$ cat src/rtl/lsu_pkg.sv
// Shared definitions for the load/store unit.
//   lsu_state_e : controller states
//   SIZE_WORD / SIZE_BYTE : req_size encodings
//   WORD_BYTES : bytes touched by every memory access
package lsu_pkg;

    localparam int   WORD_BYTES = 4;
    localparam logic SIZE_WORD  = 1'b0;
    localparam logic SIZE_BYTE  = 1'b1;

    typedef enum logic [1:0] {
        IDLE  = 2'd0,
        READ  = 2'd1,
        WRITE = 2'd2,
        RESP  = 2'd3
    } lsu_state_e;

endpackage

$ cat src/rtl/lsu_lane_merge.sv
// Combinational byte-lane handling for the load/store unit.
//   size_i      : access size (SIZE_WORD / SIZE_BYTE)
//   sign_i      : sign-extend byte loads when 1
//   captured_i  : word read from memory at the access address
//   wdata_i     : store data from the request
//   store_wd_o  : word to write back (byte store keeps upper captured bytes)
//   load_data_o : load result, word or extended byte
module lsu_lane_merge
    import lsu_pkg::*;
(
    input  logic        size_i,
    input  logic        sign_i,
    input  logic [31:0] captured_i,
    input  logic [31:0] wdata_i,
    output logic [31:0] store_wd_o,
    output logic [31:0] load_data_o
);

    always_comb begin
        store_wd_o  = wdata_i;
        load_data_o = captured_i;
        if (size_i == SIZE_BYTE) begin
            store_wd_o  = {captured_i[31:8], wdata_i[7:0]};
            load_data_o = {{24{sign_i & captured_i[7]}}, captured_i[7:0]};
        end
    end

endmodule

$ cat src/rtl/load_store_unit.sv
// Load/store unit: accepts one word or byte request at a time, accesses a
// 4-byte-wide memory port (combinational read, posedge write) and returns
// a response. Byte stores are read-modify-write.
// Optional feature macro: SIGNED_LOAD_EN adds req_signed for sign-extended
// byte loads.
//   clk, reset                         : clock, synchronous active-high reset
//   req_valid/req_ready                : request handshake
//   req_we, req_size, req_addr, req_wdata (, req_signed) : request fields
//   resp_valid/resp_ready              : response handshake
//   resp_rdata, resp_err               : load data, out-of-range flag
//   mem_addr, mem_we, mem_wd, mem_rd   : memory port
//
// state | meaning
// IDLE  | ready for a request; mem_addr follows req_addr
// READ  | capture the memory word at the latched address
// WRITE | one-cycle memory write of the (merged) store word
// RESP  | hold response until resp_ready
module load_store_unit
    import lsu_pkg::*;
#(
    parameter int ADDR_WIDTH = 12,
    parameter int MEM_BYTES  = 20
) (
    input  logic                  clk,
    input  logic                  reset,
    input  logic                  req_valid,
    output logic                  req_ready,
    input  logic                  req_we,
    input  logic                  req_size,
    input  logic [ADDR_WIDTH-1:0] req_addr,
    input  logic [31:0]           req_wdata,
`ifdef SIGNED_LOAD_EN
    input  logic                  req_signed,
`endif
    output logic                  resp_valid,
    input  logic                  resp_ready,
    output logic [31:0]           resp_rdata,
    output logic                  resp_err,
    output logic [ADDR_WIDTH-1:0] mem_addr,
    output logic                  mem_we,
    output logic [31:0]           mem_wd,
    input  logic [31:0]           mem_rd
);

    // Highest legal start address: every access touches WORD_BYTES bytes.
    localparam logic [ADDR_WIDTH-1:0] MAX_ADDR = ADDR_WIDTH'(MEM_BYTES - WORD_BYTES);

    lsu_state_e            state_q, state_d;
    logic                  we_q, size_q, err_q;
    logic [ADDR_WIDTH-1:0] addr_q;
    logic [31:0]           wdata_q, captured_q;
    logic                  load_signed;
    logic                  accept, addr_err;
    logic [31:0]           store_wd, load_data;

    assign accept   = req_valid && (state_q == IDLE);
    assign addr_err = req_addr > MAX_ADDR;

`ifdef SIGNED_LOAD_EN
    logic signed_q;
    always_ff @(posedge clk) begin
        if (reset) begin
            signed_q <= 1'b0;
        end else if (accept) begin
            signed_q <= req_signed;
        end
    end
    assign load_signed = signed_q;
`else
    assign load_signed = 1'b0;
`endif

    always_ff @(posedge clk) begin
        if (reset) begin
            state_q    <= IDLE;
            we_q       <= 1'b0;
            size_q     <= SIZE_WORD;
            err_q      <= 1'b0;
            addr_q     <= '0;
            wdata_q    <= '0;
            captured_q <= '0;
        end else begin
            state_q <= state_d;
            if (accept) begin
                we_q    <= req_we;
                size_q  <= req_size;
                err_q   <= addr_err;
                addr_q  <= req_addr;
                wdata_q <= req_wdata;
            end
            if (state_q == READ) begin
                captured_q <= mem_rd;
            end
        end
    end

    always_comb begin
        state_d = state_q;
        unique case (state_q)
            IDLE: begin
                if (req_valid) begin
                    if (addr_err) begin
                        state_d = RESP;
                    end else if (req_we && (req_size == SIZE_WORD)) begin
                        state_d = WRITE;
                    end else begin
                        state_d = READ;
                    end
                end
            end
            READ:    state_d = we_q ? WRITE : RESP;
            WRITE:   state_d = RESP;
            RESP:    if (resp_ready) state_d = IDLE;
            default: state_d = IDLE;
        endcase
    end

    lsu_lane_merge u_lane_merge (
        .size_i      (size_q),
        .sign_i      (load_signed),
        .captured_i  (captured_q),
        .wdata_i     (wdata_q),
        .store_wd_o  (store_wd),
        .load_data_o (load_data)
    );

    always_comb begin
        req_ready  = (state_q == IDLE);
        resp_valid = (state_q == RESP);
        resp_err   = (state_q == RESP) && err_q;
        resp_rdata = '0;
        if ((state_q == RESP) && !we_q && !err_q) begin
            resp_rdata = load_data;
        end
        mem_addr = (state_q == IDLE) ? req_addr : addr_q;
        // A reset landing on the WRITE cycle must not commit the write.
        mem_we   = (state_q == WRITE) && !reset;
        mem_wd   = store_wd;
    end

endmodule

$ cat config.mk
export PLATFORM = asap7
export DESIGN_NAME = load_store_unit
export DESIGN_NICKNAME = d
export VERILOG_FILES = /design/src/rtl/lsu_pkg.sv /design/src/rtl/lsu_lane_merge.sv /design/src/rtl/load_store_unit.sv
export SDC_FILE = /design/constraint.sdc
export NUM_CORES = 1
export LEC_CHECK = 0
export ABC_CLOCK_PERIOD_IN_PS = 222
export BUFFER_PORTS_ARGS = -buffer_cell BUFx2_ASAP7_75t_R
export CAP_MARGIN = 5
export CORE_AREA = 1 1 13.1 13.3
export CORNER = BC
export CTS_BUF_LIST = BUFx8_ASAP7_75t_R
export DETAILED_ROUTE_END_ITERATION = 7
export DIE_AREA = 0 0 14.1 14.3
export GPL_TIMING_DRIVEN = 1
export PLACE_DENSITY = 0.7
export SYNTH_ARGS = -nofsm -noshare
export SYNTH_HDL_FRONTEND = slang
export SYNTH_HIERARCHICAL = 1
export SYNTH_MINIMUM_KEEP_SIZE = 0
export SYNTH_SLANG_ARGS = --single-unit
$ cat constraint.sdc
# times in ps, capacitances in fF
create_clock -name clk -period 222 [get_ports clk]
set_clock_uncertainty 20 [all_clocks]
set_input_delay 0 -clock clk [delete_from_list [all_inputs] [get_ports clk]]
set_output_delay 0 -clock clk [all_outputs]
set_load 0.5 [all_outputs]
==> impl_results.md, run 1 <==
- Crit-path most repeated cell: BUFx2
- Critical path startpoint category: flip-flop
- Worst Tran Pin Value: 88.5 ps
- Max Freq: 4.52 GHz
- Starting Density: 42.2%
- Flops & latches, synth: 81
- Most frequent cell after synthesis: AO21x1
- Nets: 1029
- Switching share of total power: 27.4%
- ANT nets after route: 0
- Row count: 45
- Leak: 63.8 nW
- Slew HR: 72.3%
- Minimum clock period: 221 ps
- Later-pin clock latency in the skew report: 40 ps
- Cells after Synth: 523
- Wirelength, routed: 1.84 mm
- Die width: 14.1 µm
- Number of port buffers: 161
- Max_cap viols: 0
- Post-Layout Cell Count: 1042
- Clock power frac: 28.0%
- Fin. max-slew vios: 0
- Core Footprint: 146 µm²
- Worst VDD drop: 5.51 mV
- Share of cells above drive strength 1: 68.2%
- Cell breakdown of the critical path: NAND2x2 -> BUFx12f -> OR3x1 -> BUFx2 -> OA211x2 -> BUFx2
- Routability Congestion: 0.570
- Asr flop ratio synth: 0%
- Num ports: 162
- DRT Pass-1 Iters: 4
- Vert. Die Dim: 14.3 µm
- Die area: 202 µm²
- Clock sinks: 81
- Arr. time, crit path: 238 ps
- DRC: 0
- Util after Layout: 66.5%
- Gr usage total: 9.85%
- DP HPWL: 1.08 mm
- Critical Path RT: 239 ps
- Yosys top cell area share: 38.2%
- Clk pin slew, worst setup/hold paths: 13 ps
- Switching power of the nets: 0.000448 W
- Num CTS Buffers: 9
- Synth top cells by count: 83 x AO21x1, 81 x DFFHQNx1, 79 x OA211x2
- WL per Instance: 1.76 µm
- CTS root buf: BUFx8
- Total grt overflow: 0
- Synth warn: 33
- Antenna diodes: 0
- Netlist cell types: 23
- Syn_nets: 605
- Seq/Total Area, Yosys: 38.2%
- Maximum number of pins on one net before global-route repair: 58
- Reg power frac: 39.6%
- P_int: 0.00119 W
- Placed insts: 723
- H-tree depth: 3
- Status: completed
- Critical path's slowest cell: DFFHQNx2
- HP Class: in2reg
- Kind of critical path: reg2reg
- Critical Path Fanout Max: 57
- Crit path capture type: flip-flop
- RSZ-0062 raised after global routing: no
- 1st-iter DRT viols: 166
- First-pass GRT wire length: 2.58 mm
- Pwr Density: 16800 nW/µm²
- Final hold viol count: 0
- Total negative slack: 0 ps
- Logic pwr share: 32.4%
- Average size of a mapped cell: 0.118 µm²
- Number of global-route vias before repair: 5383
- CTS Buffer Depth: 2
- CTS tree: done
- Layout area overhead: 57.4%
- Final setup fails: 0
- Vias: 6382
- Area contributors post-synth: DFFHQNx1 38%, OA211x2 15%, AO21x1 12%
- Crit share post-route: 99.6%
- Delay of the slowest cell on the worst path: 56 ps
- Cell taking the most area after synthesis: DFFHQNx1
- Vias per inst: 6.12
- Top_reg_cell synth: DFFHQNx1
- Synthesized area: 61.8 µm²
==> kinds of logic (layout without fill, tap and decap cells) <==
logic type	after synthesis	after routing	share of synthesized area (%)
AND/OR/NAND/NOR	127	127	18.4
AO/OA/AOI/OAI	178	178	29.7
other	1	1	0.0708
buffers and inverters	136	565	13.6
flip-flops	81	81	38.2
==> area by class of cell <==
type | count | area, µm²
clock buffer | 12 | 2.10
clock inverter | 4 | 0.306
fill | 733 | 49.1
inverter | 75 | 3.40
multi-input combinational | 305 | 30.0
sequential | 81 | 23.6
tap | 90 | 2.62
tie | 1 | 0.0437
timing repair buffer | 474 | 35.2
==> flip-flops by register name, indices dropped and copies added (netlist names) <==
| register | flops |
|---|---|
| size_q | 1 |
| err_q | 1 |
| wdata_q | 32 |
| addr_q | 12 |
| we_q | 1 |
| captured_q | 32 |
| state_q | 2 |
==> cells in the final DEF, fill, tap and decap left out, drive strengths merged <==
cell type,count
AND2,56
AND3,3
AND4,1
AO21,83
AOI21,1
AOI211,3
BUF,486
DFFHQN,81
INV,79
NAND2,28
NOR2,2
OA21,12
OA211,79
OR3,35
OR4,2
TIELO,1
==> metrics by stage <==
stage	cell area, µm²	hold WS, ps	total power [W]	setup slack (ps)
6_report	97.2	1.76	0.00164	0.893
5_1_grt	97.2	0.612	0.00168	0.491
4_1_cts	85.7	-27.6	0.00157	0.518
3_5_place_dp	72.2	0.531	0.00105	29.2
3_3_place_gp	72.2	0.419	0.00104	31.1
2_1_floorplan	61.8	-15.2	0.000963	42.5
==> power groups by stage <==
stage,clock (W),sequential [W],combinational (W)
2_1_floorplan,0,0.000660,0.000303
6_report,0.000458,0.000649,0.000531
3_3_place_gp,0,0.000664,0.000381
4_1_cts,0.000461,0.000648,0.000456
5_1_grt,0.000479,0.000651,0.000552
3_5_place_dp,0,0.000664,0.000384
==> worst paths after layout <==
| path | from | endpoint | slack (ps) | cells past startpoint |
|---|---|---|---|---|
| setup / recovery | state_q[1]$_SDFFE_PP0P_ | wdata_q[31]$_SDFFE_PP0P_ | 0.9 | 6 |
| hold / removal | req_size | size_q$_SDFFE_PP0P_ | 2 | 5 |
| setup reg to reg | state_q[1]$_SDFFE_PP0P_ | wdata_q[31]$_SDFFE_PP0P_ | 0.9 | 6 |
| hold reg to reg | wdata_q[22]$_SDFFE_PP0P_ | wdata_q[22]$_SDFFE_PP0P_ | 32 | 2 |
==> repair_timing <==
action | CTS | global route
hold buffers | 151 | 149
pin swaps | 0 | 1
hold endpoints to repair | 81 | 79
gates resized for setup | 3 | 10
setup endpoints to repair | 33 | 42
setup buffers | 0 | 3
==> worst max-delay path, delay by kind of cell, from the launching register on <==
| kind | cells | cell delay (ps) |
|---|---|---|
| simple gates | 2 | 45 |
| flops | 1 | 56 |
| buf+inv | 3 | 50 |
| compound gates | 1 | 24 |
==> metal layers <==
| metal | track usage (%) | wire, µm | vias up |
|---|---|---|---|
| M4 | 3.75 | 197 | 90 |
| M2 | 21.7 | 641 | 3259 |
| M1 | - | - | 2586 |
| M5 | 4.04 | 87 | 0 |
| M6 | 0 | 0 | 0 |
| M7 | 0 | 0 | - |
| M3 | 18.7 | 913 | 447 |
Power figures use the tool's default switching activity.
==> run 2: changes to the inputs <==
Settings changed: ABC_AREA from default to 1, CORE_AREA 1 1 13.1 13.3 to 1 1 13.8 14, DIE_AREA 0 0 14.1 14.3 to 0 0 14.8 15, PLACE_DENSITY 0.7 to 0.68.
==> run 2 against run 1 <==
Against the previous run: core utilization decreased by 1.8 points; routed wire length increased by 2.1%; critical endpoint is now resp_rdata[15]; maximum frequency increased by 3.3%; critical path depth unchanged; flip-flop and latch count unchanged; final cell count increased by 8.9%; die area increased by 10%; sequential share of layout area decreased by 1.7 points; largest power group unchanged; cell area increased by 7.6%; global-route usage decreased by 0.49 points.
==> impl_results.md, run 2 <==
- Status: completed
- Kind of critical path: reg2out
- Synth warn: 33
- Clk pin slew, worst setup/hold paths: 13 ps
- R2R setup slack: 8 ps
- Top_reg_cell synth: DFFHQNx1
- H-tree depth: 3
- Most common cell after layout, fill and taps aside: BUFx2
- DRC: 0
- WL per Instance: 1.65 µm
- Place WS: 21.2 ps
- Synth top cells by count: 97 x INVx1, 92 x NAND2x1, 81 x DFFHQNx1
- Flops & latches, synth: 81
- Maximum number of pins on one net before global-route repair: 41
- Die width: 14.8 µm
- CTS root buf: BUFx8
- Number of port buffers: 161
- Slew HR: 62.7%
- Placed insts: 792
- Core Footprint: 162 µm²
- Number of global-route vias before repair: 5778
- Vias per inst: 5.89
- Placed cell area: 78.2 µm²
- Syn_nets: 663
- Vias: 6690
- Seq/Total Area, Yosys: 34.4%
- Worst VDD drop: 5.54 mV
- Cell taking the most area after synthesis: DFFHQNx1
- Worst Tran Pin Value: 119 ps
- Later-pin clock latency in the skew report: 41 ps
- Wirelength, routed: 1.88 mm
- ANT nets after route: 0
- Layout area overhead: 52.5%
- Arr. time, crit path: 194 ps
- Max_cap viols: 0
- Gr usage total: 9.36%
- Final setup margin: 8.05 ps
- Global Route M3 Usage: 19.3%
- Total negative slack: 0 ps
- Cells after Synth: 581
- Post-Layout Cell Count: 1135
- Grt M2 use: 19.4%
- Nets: 1120
- Routability Congestion: 0.565
- Final-layout fill cell count: 816
- DRT Pass-1 Iters: 4
- Row count: 47
- Antenna diodes: 0
- Leak: 64.9 nW
- Asr flop ratio synth: 0%
- Critical Path RT: 202 ps
- First-pass GRT wire length: 2.67 mm
- Minimum clock period: 214 ps
- Most frequent cells in the layout: 482 x BUFx2, 97 x INVx1, 92 x NAND2x1, 79 x DFFHQNx1, 67 x OA21x2
- Design area: 105 µm²
- 1st-iter DRT viols: 88
- Reg area: 23.6 µm²
- Grt peak-use layer: M2
- Starting Density: 42.4%
- Crit share post-route: 96.4%
- Area contributors post-synth: DFFHQNx1 34%, NAND2x1 12%, OA21x2 10%
- Fin. max-slew vios: 0
- Util after Layout: 64.7%
- Yosys top cell area share: 34.4%
- Clock sinks: 81
- Synthesized area: 68.6 µm²
- Average size of a mapped cell: 0.118 µm²
- Die area: 222 µm²
- Final hold viol count: 0
- Num ports: 162
- M4 Use GR: 3.84%
- Area occupied by multi-input gates: 34.1 µm²
- Pwr Density: 16700 nW/µm²
- Vert. Die Dim: 15 µm
- CTS tree: done
- Num CTS Buffers: 9
- HP Class: in2reg
- Final setup fails: 0
- CTS Buffer Depth: 2
- Netlist cell types: 23
- Total grt overflow: 0
- Critical path startpoint category: flip-flop
- DP HPWL: 1.14 mm
- Most frequent cell after synthesis: INVx1
- Crit path capture type: primary output
- Share of cells above drive strength 1: 64.5%
- RSZ-0062 raised after global routing: no
- Top Registers: captured_q (32), wdata_q (32), addr_q (12)
- Max Freq: 4.67 GHz
- Critical Path Fanout Max: 16
[run 2: cell types whose count changed in the layout (fill, tap and decap cells not counted), sizes merged, moves of 29 or more]
cell   change
NAND2     +69
INV       +29
OA21      +55
OAI21     +53
OA211     -40
AO21      -65
OR3       -35
[run 2: metrics by stage]
step	total power [W]	hold slack (ps)
6_report	0.00175	1.49
5_1_grt	0.00180	0.852
4_1_cts	0.00167	-37.4
3_5_place_dp	0.00118	0.114
3_3_place_gp	0.00117	-0.335
2_1_floorplan	0.00111	-13.2
[run 2: where the power goes]
| group | total [W] | switching, W | internal [W] |
|---|---|---|---|
| Combinational | 0.000658 | 0.000303 | 0.000355 |
| Sequential | 0.000683 | 0.0000386 | 0.000645 |
| Clock | 0.000409 | 0.000198 | 0.000211 |
| Total | 0.00175 | 0.000540 | 0.00121 |
[run 2: cell families (layout without fill, tap and decap cells)]
kind of cell           count (synthesis)  after routing  share of synthesized area, %
AOI/OAI and AO/OA                    186            186                          29.4
buffers and inverters                161            620                          16.1
DFF                                   81             81                          34.4
other                                  1              1                        0.0637
and+or+nand+nor                      152            153                          20.0
[run 2: cell type report]
class,count,area share [%]
multi-input combinational,339,32.6
inverter,104,4.56
clock inverter,4,0.251
timing repair buffer,502,35.6
sequential,81,22.6
tie,1,0.0418
tap,94,2.62
clock buffer,10,1.67
[run 2: worst paths after layout]
check	cells after the start	to	startpoint
hold / removal	6	wdata_q[20]$_SDFFE_PP0P_	req_wdata[20]
hold reg to reg	2	wdata_q[18]$_SDFFE_PP0P_	wdata_q[18]$_SDFFE_PP0P_
setup / recovery	6	resp_rdata[15]	state_q[0]$_SDFFE_PP0P_
setup reg to reg	9	wdata_q[0]$_SDFFE_PP0P_	state_q[1]$_SDFFE_PP0P_
[run 2: worst max-delay path: stages (launching register included)]
cell and delay [ps]:
DFFHQNx2 50, INVx3 12, NAND2x2 14, INVx2 10, AND3x4 25, AND2x2 22, BUFx2 13
[run 2: layer usage]
metal | up-vias | routed length (µm)
M7 | - | 0
M6 | 0 | 0
M5 | 0 | 96
M4 | 117 | 165
M3 | 402 | 966
M2 | 3445 | 649
M1 | 2726 | -
[run 2: timing repair]
item | CTS | global route
setup endpoints to repair | 32 | 33
gates resized for setup | 3 | 3
setup buffers | 3 | 4
cloned | 1 | 0
hold buffers | 164 | 157
endpoints found under the hold margin | 81 | 72
pin swaps | 0 | 2
